File: src/rtl/aurora_ctrl_pkg.sv
// Shared types, default parameters and helpers for the Aurora link bring-up sequencer.
package aurora_ctrl_pkg;

   typedef enum logic [2:0] {
      ST_OFF  = 3'd0,
      ST_PB   = 3'd1,
      ST_PMA  = 3'd2,
      ST_TAIL = 3'd3,
      ST_WAIT = 3'd4,
      ST_UP   = 3'd5,
      ST_FAIL = 3'd6
   } state_e;

   typedef struct packed {
      logic reset_pb;
      logic pma_init;
      logic link_ok;
      logic link_fail;
   } ctrl_out_t;

   localparam int DEF_LANES      = 4;
   localparam int DEF_PB_LEAD    = 128;
   localparam int DEF_PMA_HOLD   = 1024;
   localparam int DEF_PB_TAIL    = 128;
   localparam int DEF_UP_TIMEOUT = 65536;
   localparam int DEF_DEBOUNCE   = 16;
   localparam int DEF_MAX_RETRY  = 7;
   localparam int DEF_CNT_W      = 16;

   function automatic logic [31:0] sat_inc(input logic [31:0] value, input logic [31:0] max_value);
      return (value >= max_value) ? max_value : value + 32'd1;
   endfunction

   // Cycle counter width: enough bits to hold (largest cycle parameter - 1), never below 1.
   function automatic int cnt_bits(input int a, input int b, input int c, input int d, input int e);
      int m;
      m = a;
      if (b > m) m = b;
      if (c > m) m = c;
      if (d > m) m = d;
      if (e > m) m = e;
      return (m <= 1) ? 1 : $clog2(m);
   endfunction

   function automatic ctrl_out_t decode_outputs(input state_e s);
      ctrl_out_t o;
      o.reset_pb  = (s != ST_WAIT) && (s != ST_UP);
      o.pma_init  = (s == ST_PMA);
      o.link_ok   = (s == ST_UP);
      o.link_fail = (s == ST_FAIL);
      return o;
   endfunction

endpackage

File: src/rtl/aurora_ctrl_sat_cnt.sv
// Event counter that sticks at all-ones instead of wrapping.
module aurora_ctrl_sat_cnt
   import aurora_ctrl_pkg::*;
#(
   parameter int W = 16
) (
   input  logic         clk,
   input  logic         rst_n,
   input  logic         inc,
   output logic [W-1:0] count
);

   // Wraps to all-ones for W=32, which is exactly the saturation value.
   localparam logic [31:0] MAX_VALUE = (32'd1 << W) - 32'd1;

   logic [W-1:0] count_reg;
   logic [W-1:0] count_next;

   always_comb begin
      count_next = count_reg;
      if (inc) begin
         count_next = W'(sat_inc(32'(count_reg), MAX_VALUE));
      end
   end

   always_ff @(posedge clk or negedge rst_n) begin
      if (!rst_n) begin
         count_reg <= '0;
      end else begin
         count_reg <= count_next;
      end
   end

   assign count = count_reg;

   if (W < 1 || W > 32) begin : g_bad_width
      $error("aurora_ctrl_sat_cnt: W must be in 1..32");
   end

endmodule

File: src/rtl/aurora_link_ctrl.sv
// Aurora 64b/66b bring-up/recovery sequencer: orders reset_pb/pma_init, waits for
// channel_up, retries on timeout and restarts on drops or hard errors.
module aurora_link_ctrl
   import aurora_ctrl_pkg::*;
#(
   parameter int LANES      = DEF_LANES,
   parameter int PB_LEAD    = DEF_PB_LEAD,
   parameter int PMA_HOLD   = DEF_PMA_HOLD,
   parameter int PB_TAIL    = DEF_PB_TAIL,
   parameter int UP_TIMEOUT = DEF_UP_TIMEOUT,
   parameter int DEBOUNCE   = DEF_DEBOUNCE,
   parameter int MAX_RETRY  = DEF_MAX_RETRY,
   parameter int CNT_W      = DEF_CNT_W
) (
   input  logic             clk,
   input  logic             rst_n,
   input  logic             en,
   input  logic             restart,
   input  logic             channel_up,
   input  logic [LANES-1:0] lane_up,
   input  logic             hard_err,
   output logic             reset_pb,
   output logic             pma_init,
   output logic             link_ok,
   output logic             link_fail,
   output logic [2:0]       state,
   output logic [2:0]       retry_cnt,
   output logic [CNT_W-1:0] drop_cnt,
   output logic [CNT_W-1:0] timeout_cnt
);

   localparam int CNT_BITS = cnt_bits(PB_LEAD, PMA_HOLD, PB_TAIL, UP_TIMEOUT, DEBOUNCE);

   localparam logic [CNT_BITS-1:0] PB_LAST   = CNT_BITS'(PB_LEAD - 1);
   localparam logic [CNT_BITS-1:0] PMA_LAST  = CNT_BITS'(PMA_HOLD - 1);
   localparam logic [CNT_BITS-1:0] TAIL_LAST = CNT_BITS'(PB_TAIL - 1);
   localparam logic [CNT_BITS-1:0] TO_LAST   = CNT_BITS'(UP_TIMEOUT - 1);
   localparam logic [CNT_BITS-1:0] DEB_LAST  = CNT_BITS'(DEBOUNCE - 1);
   localparam logic [31:0]         CNT_MAX   = (32'd1 << CNT_BITS) - 32'd1;
   localparam logic [2:0]          RETRY_MAX = 3'(MAX_RETRY);

   state_e              state_reg;
   state_e              state_next;
   logic [CNT_BITS-1:0] cnt_reg;
   logic [CNT_BITS-1:0] cnt_next;
   logic [2:0]          retry_reg;
   logic [2:0]          retry_next;
   ctrl_out_t           out_reg;
   logic                drop_inc;
   logic                timeout_inc;

   always_comb begin
      state_next  = state_reg;
      // Saturating so the long-dwell states (OFF, FAIL) can never wrap it.
      cnt_next    = CNT_BITS'(sat_inc(32'(cnt_reg), CNT_MAX));
      retry_next  = retry_reg;
      drop_inc    = 1'b0;
      timeout_inc = 1'b0;

      if (!en) begin
         if (state_reg != ST_OFF) begin
            state_next = ST_OFF;
            cnt_next   = '0;
         end
      end else if (restart) begin
         state_next = ST_PB;
         cnt_next   = '0;
         retry_next = '0;
      end else begin
         case (state_reg)
            ST_OFF: begin
               state_next = ST_PB;
               cnt_next   = '0;
               retry_next = '0;
            end
            ST_PB: begin
               if (cnt_reg == PB_LAST) begin
                  state_next = ST_PMA;
                  cnt_next   = '0;
               end
            end
            ST_PMA: begin
               if (cnt_reg == PMA_LAST) begin
                  state_next = ST_TAIL;
                  cnt_next   = '0;
               end
            end
            ST_TAIL: begin
               if (cnt_reg == TAIL_LAST) begin
                  state_next = ST_WAIT;
                  cnt_next   = '0;
               end
            end
            ST_WAIT: begin
               // A link that comes up on the last allowed cycle still counts as up.
               if (channel_up && (&lane_up)) begin
                  state_next = ST_UP;
                  cnt_next   = '0;
                  retry_next = '0;
               end else if (cnt_reg == TO_LAST) begin
                  timeout_inc = 1'b1;
                  retry_next  = retry_reg + 3'd1;
                  cnt_next    = '0;
                  state_next  = (retry_next == RETRY_MAX) ? ST_FAIL : ST_PB;
               end
            end
            ST_UP: begin
               if (hard_err) begin
                  state_next = ST_PB;
                  cnt_next   = '0;
                  drop_inc   = 1'b1;
               end else if (channel_up) begin
                  cnt_next = '0;
               end else if (cnt_reg == DEB_LAST) begin
                  state_next = ST_PB;
                  cnt_next   = '0;
                  drop_inc   = 1'b1;
               end
            end
            ST_FAIL: begin
               state_next = ST_FAIL;
            end
            default: begin
               state_next = ST_PB;
               cnt_next   = '0;
            end
         endcase
      end
   end

   always_ff @(posedge clk or negedge rst_n) begin
      if (!rst_n) begin
         state_reg <= ST_PB;
         cnt_reg   <= '0;
         retry_reg <= '0;
         out_reg   <= decode_outputs(ST_PB);
      end else begin
         state_reg <= state_next;
         cnt_reg   <= cnt_next;
         retry_reg <= retry_next;
         out_reg   <= decode_outputs(state_next);
      end
   end

   logic [1:0]       ev_inc;
   logic [CNT_W-1:0] ev_count [2];

   assign ev_inc = {timeout_inc, drop_inc};

   genvar gi;
   for (gi = 0; gi < 2; gi++) begin : g_ev
      aurora_ctrl_sat_cnt #(
         .W (CNT_W)
      ) u_cnt (
         .clk   (clk),
         .rst_n (rst_n),
         .inc   (ev_inc[gi]),
         .count (ev_count[gi])
      );
   end

   assign drop_cnt    = ev_count[0];
   assign timeout_cnt = ev_count[1];
   assign reset_pb    = out_reg.reset_pb;
   assign pma_init    = out_reg.pma_init;
   assign link_ok     = out_reg.link_ok;
   assign link_fail   = out_reg.link_fail;
   assign state       = state_reg;
   assign retry_cnt   = retry_reg;

   if (PB_LEAD < 1 || PMA_HOLD < 1 || PB_TAIL < 1 || UP_TIMEOUT < 1 || DEBOUNCE < 1) begin : g_bad_cycles
      $error("aurora_link_ctrl: every cycle parameter must be >= 1");
   end
   if (MAX_RETRY < 1 || MAX_RETRY > 7) begin : g_bad_retry
      $error("aurora_link_ctrl: MAX_RETRY must be in 1..7");
   end
   if (LANES < 1) begin : g_bad_lanes
      $error("aurora_link_ctrl: LANES must be >= 1");
   end

endmodule
File: config.mk
export PLATFORM = asap7
export DESIGN_NAME = aurora_link_ctrl
export DESIGN_NICKNAME = d
export VERILOG_FILES = /design/src/rtl/aurora_ctrl_pkg.sv /design/src/rtl/aurora_ctrl_sat_cnt.sv /design/src/rtl/aurora_link_ctrl.sv
export SDC_FILE = /design/constraint.sdc
export NUM_CORES = 1
export LEC_CHECK = 0
export ABC_CLOCK_PERIOD_IN_PS = 690
export BUFFER_PORTS_ARGS = -buffer_cell BUFx2_ASAP7_75t_R
export CAP_MARGIN = 40
export CORE_ASPECT_RATIO = 0.9
export CORE_MARGIN = 1.2
export CORE_UTILIZATION = 40
export CORNER = TC
export DETAILED_ROUTE_END_ITERATION = 8
export GPL_TIMING_DRIVEN = 0
export SLEW_MARGIN = 20
export SYNTH_ARGS = -nofsm -noshare
export SYNTH_HDL_FRONTEND = slang
export SYNTH_SLANG_ARGS = --single-unit
File: constraint.sdc
# times in ps, capacitances in fF
create_clock -name clk -period 690 [get_ports clk]
set_clock_uncertainty 5 [all_clocks]
set_input_delay 103.5 -clock clk [delete_from_list [all_inputs] [get_ports clk]]
set_output_delay 103.5 -clock clk [all_outputs]
set_load 2 [all_outputs]
==> run metrics, run 1 <==
CTS H-tree lvls=3; Seq pwr share=42.0%; Layout area overhead=21.8%; min cycle time layout=401 ps; CTS Buf Count=9; Pint=129 uW; status=finished, final reports clean; Sink Count=58; TNS Setup=0 ps; Rows=38; maxcap violations=0; Clock Latency Late Sink=62 ps; first-pass GRT wire length=1530 um; # hold bufs at CTS=0; R2R setup slack=289 ps; Worst-Margin Slew=70.5 ps; die area=184 um2; drt via density=6.28; DRC violation total after the first TritonRoute iteration=42; Initial Util=41.6%; asr flop ratio synth=100%; die height=13.0 um; fin nets=497; GR Util All Layers=6.51%; main combinational cell family by area after synthesis=simple AND/OR/NAND/NOR gates; vias in the first global route=3232; clock root buffer master=BUFx4; Post-CTS Setup Inserts=0; clk slew on worst S/H paths=20 ps; post-route ant nets=0; CP max FO=10; total gr overflow=0; Yosys cell types=32; XOR/XNOR Fraction of Synth Area=4.57%; WL final=929 um; wire length per cell=1.64 um; die width=14.2 um; Crit path required time=729 ps; final instance area=60.6 um2; RSZ-0062 raised after global routing=no; area fraction in compound gates after synthesis=15.7%; largest net degree at the start of global routing=25; Max VDD drop=0.856 mV; Combinational Power Share=13.8%; core area=120 um2; Adder-Cell Fraction of Synth Area=0%; pwr dens=3020 nW/um2; post-placement cell area=58.8 um2; DR pass1 iterations=2; Static Leak=0.0478 uW; Seq cells post-synth=58; TritonCTS clock tree=built; DRC=0; max reg flops=32; fraction of layout cells with a size suffix above 1=32.2%; CTS resizes=0; class of the worst hold path=in -> async; Simple-Gate Fraction of Synth Area=28.3%; maximum clock rate=2490 MHz; CP Class=reg -> reg; routed vias=3560; slew margin rel.=78.0%; Crit. End Element=flop; crit start category=flop; Synth Instances=366; Sw Ratio=29.3%; Max Slew Vio Count=0; register area share after synthesis=44.2%; CP arrival=440 ps; Avg Cell Area, Syn=0.136 um2; Clock Tree Buf Depth=2; Clk pwr share=44.1%; Post-Syn Area=49.7 um2; DP Wirelength=708 um; final hold viol count=0; NetSw=53.6 uW; RD Place Congestion=0.553; diodes inserted=0; Buffers on Ports=51; Top FF cell, synth=DFFASRHQNx1; Synthesis Warnings=1; final critical-path share of the clock period=58.1%; Final setup viols=0; # IOs=52
[cells in the mapped netlist, drive strengths merged (4+ instances only)]
library cell / instances / share of area (%)
AND4: 6 / 1.2
NOR2: 11 / 1.9
AND2: 14 / 2.5
OR2: 21 / 3.8
OR3: 34 / 6.0
DFFASRHQN: 58 / 44
BUF: 13 / 2.4
NAND2: 23 / 4.2
AO21: 35 / 6.2
XNOR2: 12 / 3.9
OA21: 22 / 4.5
AND3: 7 / 1.2
OR4: 16 / 3.4
OR5: 7 / 1.7
OAI21: 17 / 4.0
NOR3: 4 / 1.3
INV: 55 / 4.8
[critical path, stage by stage (launching register included)]
cell,delay [ps]
DFFASRHQNx1,84
OR3x1,36
BUFx2,29
OR4x1,42
OR5x1,47
BUFx3,26
NAND2x1,23
AND3x1,30
BUFx2,31
OR2x2,27
[area by class of cell]
class / count / area, um2
Clock buffer: 14 / 1.72
Tie cell: 58 / 2.54
Sequential cell: 58 / 22.0
Clock inverter: 1 / 0.0729
Inverter: 55 / 2.41
Multi-Input combinational cell: 239 / 24.1
Timing Repair Buffer: 53 / 4.36
Buffer: 13 / 1.18
Tap cell: 76 / 2.22
Fill cell: 686 / 59.1
[stage by stage]
step	instances	setup slack, ps	total power, uW	util (%)	hold WS, ps
detailed placement	552	294	104	49.1	56.6
floorplan	423	317	94.4	-	54.0
global placement	550	295	103	48.6	56.1
CTS	567	291	185	50.6	37.9
finish	567	289	183	50.6	39.5
global route	567	278	190	50.6	37.0
[logic make-up after synthesis]
logic type | count (synthesis)
buf+inv | 68
compound gates | 78
other cells | 1
xor+xnor | 14
flops | 58
simple gates | 147
[cells in the final DEF, fill, tap and decap left out, drive strengths merged, types with 4 or more instances in the layout]
cell type / instances
AND2: 14
AND3: 7
AND4: 6
AO21: 35
BUF: 80
DFFASRHQN: 58
INV: 56
NAND2: 23
NOR2: 11
NOR3: 4
OA21: 22
OAI21: 17
OR2: 21
OR3: 34
OR4: 16
OR5: 7
TIEHI: 58
XNOR2: 12
[routing by layer]
layer,GRT usage (%),wire [um],vias up
M4,2.05,61,48
M6,0,0,0
M3,11.3,418,141
M1,-,-,1410
M5,3.42,47,0
M7,0,0,-
M2,15.7,402,1961
[worst paths after layout]
check,to,cells after the start,startpoint
min in group clk,g_ev[0].u_cnt.count[15],1,g_ev[0].u_cnt.count[15]
max in group asynchronous,state[0],2,rst_n
worst max-delay path,g_ev[0].u_cnt.count[4],9,cnt_reg[0]
worst min register to register,g_ev[0].u_cnt.count[15],1,g_ev[0].u_cnt.count[15]
worst max register to register,g_ev[0].u_cnt.count[4],9,cnt_reg[0]
worst min-delay path,g_ev[1].u_cnt.count[3],1,rst_n
[power by group through the flow]
stage	clock network, uW	logic (uW)	registers [uW]
2_1_floorplan	0	16.2	78.2
3_3_place_gp	0	24.2	78.8
3_5_place_dp	0	25.5	78.9
4_1_cts	82.6	25.6	76.9
5_1_grt	85.8	27.0	77.3
6_report	80.8	25.3	76.9
No activity file was read; power rests on OpenSTA's default activity.
==> run 2, diff against run 1 <==
Settings changed: ABC_AREA set to 1, ABC_CLOCK_PERIOD_IN_PS 690 to 370.
Clock period 690 ps to 370 ps, I/O delays scaled along.
==> run 2 against run 1 <==
Combinational power hardly changed. Via count is 11% higher. Fmax is 13% higher. Design area is 14% higher. Clock-buffer cell count is 1 higher. Wire length is 15% higher. Utilization is 0.75 points lower. Register-to-register slack worse by 280 ps.
==> run metrics, run 2 <==
status=finished, final reports clean; final instance area=68.9 um2; CP Class=reg -> reg; Setup WS post-layout=13.7 ps; Placed Cells=634; Yosys cell types=29; RSZ-0062 raised after global routing=no; pre-CTS setup slack=3.45 ps; first-pass GRT wire length=1770 um; maxcap violations=0; fraction of layout cells with a size suffix above 1=25.0%; most common cell after layout, fill and taps aside=INVx1; Clock Tree Buf Depth=2; Worst-Margin Slew=83.5 ps; final std cells w/o fill=658; DRC violation total after the first TritonRoute iteration=55; max reg flops=32; total gr overflow=0; Seq pwr share=39.2%; Final Hold Slack=6.47 ps; M4 GRT Util=2.99%; class of the worst hold path=in -> async; post-route ant nets=0; slew margin rel.=73.9%; Layout area overhead=21.2%; core area=138 um2; TritonCTS clock tree=built; # IOs=52; Static Leak=0.0586 uW; CTS H-tree lvls=3; leading cell types in the layout, fill and taps excluded=INVx1 (74), NAND2x1 (59), NOR2x1 (59); largest net degree at the start of global routing=25; Global Route M3 Usage=12.6%; DRC=0; clock root buffer master=BUFx4; Clock Latency Late Sink=63 ps; DR WL M3=524 um; NetSw=86.4 uW; min cycle time layout=356 ps; crit start category=flop; Synthesis Warnings=1; GR Util All Layers=6.60%; post-placement cell area=66.1 um2; Yosys top cell area share=38.7%; diodes inserted=0; Combinational Power Share=8.0%; Max VDD drop=1.25 mV; final critical-path share of the clock period=96.3%; CP max FO=10; top-count cell post-synth=INVx1; Initial Util=41.2%; WL final=1070 um; largest cells by area after synthesis=DFFASRHQNx1 (39%), NAND2x1 (9.1%), NOR2x1 (9.1%); DR pass1 iterations=4; busiest grt layer=M2; clk slew on worst S/H paths=20 ps; TNS Setup=0 ps; pwr dens=4550 nW/um2; Avg Cell Area, Syn=0.129 um2; Max Slew Vio Count=0; fillers=791; Seq cells post-synth=58; Synth Instances=442; RD Place Congestion=0.533; wire length per cell=1.63 um; Rows=41; Post-Syn Area=56.8 um2; final hold viol count=0; vias in the first global route=3642; drt via density=5.99; register area share after synthesis=38.7%; Top FF cell, synth=DFFASRHQNx1; Crit. End Element=flop; M4 wire len=79 um; Clk pwr share=52.8%; maximum clock rate=2810 MHz; fin nets=582; die height=13.7 um; Final setup viols=0; CTS Buf Count=9; synth cell count leaders=INVx1 (74), NAND2x1 (59), NOR2x1 (59), DFFASRHQNx1 (58), AO21x1 (40); Pint=227 uW; M2 Resource Use GR=14.6%; asr flop ratio synth=100%; CP arrival=395 ps; Buffers on Ports=51; Sink Count=58; die width=15.0 um; routed vias=3940; die area=205 um2; Sw Ratio=27.6%; Crit path required time=409 ps; M2 WL=436 um; cell taking the most area after synthesis=DFFASRHQNx1; DP Wirelength=825 um
-- run 2: changes by cell type after synthesis, moves of 10 or more --
cell / previous run / this run
NAND2x1: 22 / 59
AND2x2: 14 / 24
INVx1: 55 / 74
OA21x2: 22 / 10
NOR2x1: 11 / 59
OR3x1: 32 / 8
OAI21x1: 17 / 28
NOR2x2: 0 / 11
OR4x1: 13 / 2
OR2x2: 20 / 1
AOI21x1: 2 / 12
-- run 2: path summary, 6_finish.rpt --
check / startpoint / end / slack (ps) / cells after the start
max reg2reg: cnt_reg[4] / cnt_reg[8] / 14 / 11
min: rst_n / link_fail / 6 / 2
max in group asynchronous: rst_n / reset_pb / 278 / 3
max: cnt_reg[4] / cnt_reg[8] / 14 / 11
min in group clk: hard_err / state[2] / 33 / 4
min reg2reg: g_ev[0].u_cnt.count[15] / g_ev[0].u_cnt.count[15] / 49 / 1
-- run 2: logic make-up after synthesis --
| group | Yosys count | share of synthesized area (%) |
|---|---|---|
| AO/OA/AOI/OAI | 94 | 17.2 |
| XOR/XNOR | 8 | 2.26 |
| buffers and inverters | 82 | 7.00 |
| flip-flops | 58 | 38.7 |
| other | 1 | 0.0769 |
| AND/OR/NAND/NOR | 199 | 34.8 |
-- run 2: layout make-up --
class                   count  area (um2)  share of cell area (%)
clock buffers              15        1.95                    2.84
flip-flops and latches     58        22.0                    31.9
plain buffers               5       0.481                   0.699
inverters                  77        3.50                    5.08
repair buffers             61        5.04                    7.32
tie cells                  58        2.54                    3.68
multi-input cells         302        31.0                    45.0
well taps                  82        2.39                    3.47
-- run 2: timing repair --
item                                    CTS  global route
endpoints found under the hold margin     9             0
hold buffers                              1             0
gates resized for setup                   0             1
endpoints found under the setup margin    0            21
setup buffers                             0             7
-- run 2: worst max-delay path, cell delays in order (launching register included) --
cell and delay (ps):
DFFASRHQNx1 74, NOR2x1 26, NAND2x1 29, NOR2x2 29, NAND3x2 23, BUFx6f 28, NAND2x2 10, NAND2x1 14
OAI21x1 25, NAND2x2 40, INVx8 20, NOR2x2 11
-- run 2: power groups by stage --
stage	registers [uW]	logic [uW]	clock network, uW
6_report	123	25.1	165
2_1_floorplan	127	14.2	0
3_3_place_gp	127	21.5	0
5_1_grt	123	26.8	175
4_1_cts	123	24.1	169
3_5_place_dp	127	23.9	0
-- run 2: routing by layer --
metal	vias to the layer above	part of all wire [%]
M1	1590	-
M2	2168	41
M3	150	49
M4	32	7.4
M5	0	2.9
M6	0	0
M7	-	0
-- run 2: through the flow --
stage	total power [uW]	utilization, %
2_1_floorplan	141	-
3_3_place_gp	148	47.4
3_5_place_dp	151	47.9
4_1_cts	316	49.3
5_1_grt	325	49.9
6_report	313	49.9
==> run 3, diff against run 2 <==
Settings changed: PLACE_DENSITY set to 0.68.
==> run 3 against run 2 <==
Hold slack worse by 2.0 ps. Combinational power increased by 4%. Global-route usage down 0.11 points. Register-to-register slack barely moved. Sequential cell count unchanged. Via count increased by 0.91%. Fmax increased by 0.14%. Design area rose by 0.42%. Critical endpoint is now g_ev[1].u_cnt.count[13]. Sequential power hardly changed. Critical path depth is 1 lower.
==> run metrics, run 3 (same netlist as run 2, synthesis figures left out) <==
status=finished, final reports clean; Static Leak=0.0593 uW; first-pass GRT wire length=1740 um; Initial Util=41.2%; post-route ant nets=0; leading cell types in the layout, fill and taps excluded=INVx1 (74), NAND2x1 (60), NOR2x1 (59); crit start category=flop; M2 WL=425 um; Layout area overhead=21.7%; wire length per cell=1.60 um; Rows=41; total gr overflow=0; fin util=50.1%; Final setup viols=0; M4 wire len=82 um; total power=314 uW; Clock Latency Late Sink=63 ps; vias in the first global route=3705; clk slew on worst S/H paths=22 ps; fraction of layout cells with a size suffix above 1=25.3%; die area=205 um2; DR WL M3=527 um; routed vias=3976; reg2reg start=state[1]; core area=138 um2; Final Hold Slack=4.46 ps; Buffers on Ports=51; Clock Tree Buf Depth=2; drt via density=6.01; CTS Buf Count=9; largest net degree at the start of global routing=26; max reg flops=32; Crit Reg-Reg Endpoint=g_ev[1].u_cnt.count[13]; R2R setup slack=14 ps; Crit. End Element=flop; fin nets=586; diodes inserted=0; final hold viol count=0; final critical-path share of the clock period=96.2%; die height=13.7 um; Max VDD drop=1.80 mV; DP Wirelength=805 um; CP max FO=10; most common cell after layout, fill and taps aside=INVx1; Sink Count=58; DR pass1 iterations=4; CTS H-tree lvls=3; class of the worst hold path=in -> async; CP Class=reg -> reg; DRC=0; Max Slew Vio Count=0; RD Place Congestion=0.521; TritonCTS clock tree=built; GR Util All Layers=6.49%; # IOs=52; Crit path required time=409 ps; min cycle time layout=356 ps; R2R cell count=10; pwr dens=4550 nW/um2; DRC violation total after the first TritonRoute iteration=35; clock root buffer master=BUFx4; Worst-Margin Slew=79.0 ps; CTS resizes=0; maximum clock rate=2810 MHz; maxcap violations=0; die width=15.0 um; WL final=1060 um; CP arrival=395 ps; slew margin rel.=75.3%
[run 3: what timing repair did]
action | in CTS | in global routing
endpoints found under the hold margin | 9 | 0
hold buffers | 1 | 0
cloned | 1 | 0
endpoints found under the setup margin | 6 | 16
setup buffers | 1 | 10
pin swaps | 1 | 2
[run 3: final cells by class]
cell class	count	area, um2
plain buffers	5	0.481
clock buffers	15	1.95
fillers	742	68.9
inverters	77	3.50
multi-input cells	302	30.9
flip-flops and latches	58	22.0
well taps	82	2.39
tie cells	58	2.54
repair buffers	65	5.39
[run 3: through the flow]
step | instance area, um2 | setup WS [ps] | instances | setup TNS [ps]
CTS | 68.3 | 1.52 | 652 | 0
global placement | 65.4 | 5.59 | 632 | 0
floorplan | 59.3 | 34.3 | 499 | 0
finish | 69.2 | 14.2 | 662 | 0
global route | 69.2 | -0.205 | 662 | -0.205
detailed placement | 66.1 | -0.0155 | 634 | -0.0155
[run 3: layer usage]
layer,up-vias,GRT usage [%],share of wire [%]
M4,28,3.24,7.8
M3,160,12.8,50
M5,0,1.48,2.1
M7,-,0,0
M1,1598,-,-
M2,2190,14.2,40
M6,0,0,0
[run 3: where the power goes]
part           internal, uW  total, uW  switching, uW  leakage [uW]
Sequential              122        123          0.874       0.00954
Clock                  97.8        166           67.8       0.00254
Combinational          7.96       26.1           18.1        0.0472
[run 3: critical path, cell delays in order, from the launching register on]
cell and delay, ps:
DFFASRHQNx1 77, NAND2x1 36, NOR2x1 30, OAI21x1 18
INVx1 23, NAND2x1 23, NOR2x2 31, BUFx3 40
NAND3x1 23, AOI21x1 13, NAND2x1 14
[run 3: how the worst max path moves through the flow]
| stage | startpoint | end | depth (start not counted) |
|---|---|---|---|
| 2_1_floorplan | cnt_reg[0] | cnt_reg[13] | 11 |
| 3_3_place_gp | cnt_reg[0] | cnt_reg[14] | 11 |
| 3_5_place_dp | cnt_reg[0] | cnt_reg[7] | 11 |
| 4_1_cts | cnt_reg[1] | cnt_reg[8] | 11 |
| 5_1_grt | state[1] | g_ev[1].u_cnt.count[13] | 10 |
| 6_report | state[1] | g_ev[1].u_cnt.count[13] | 10 |
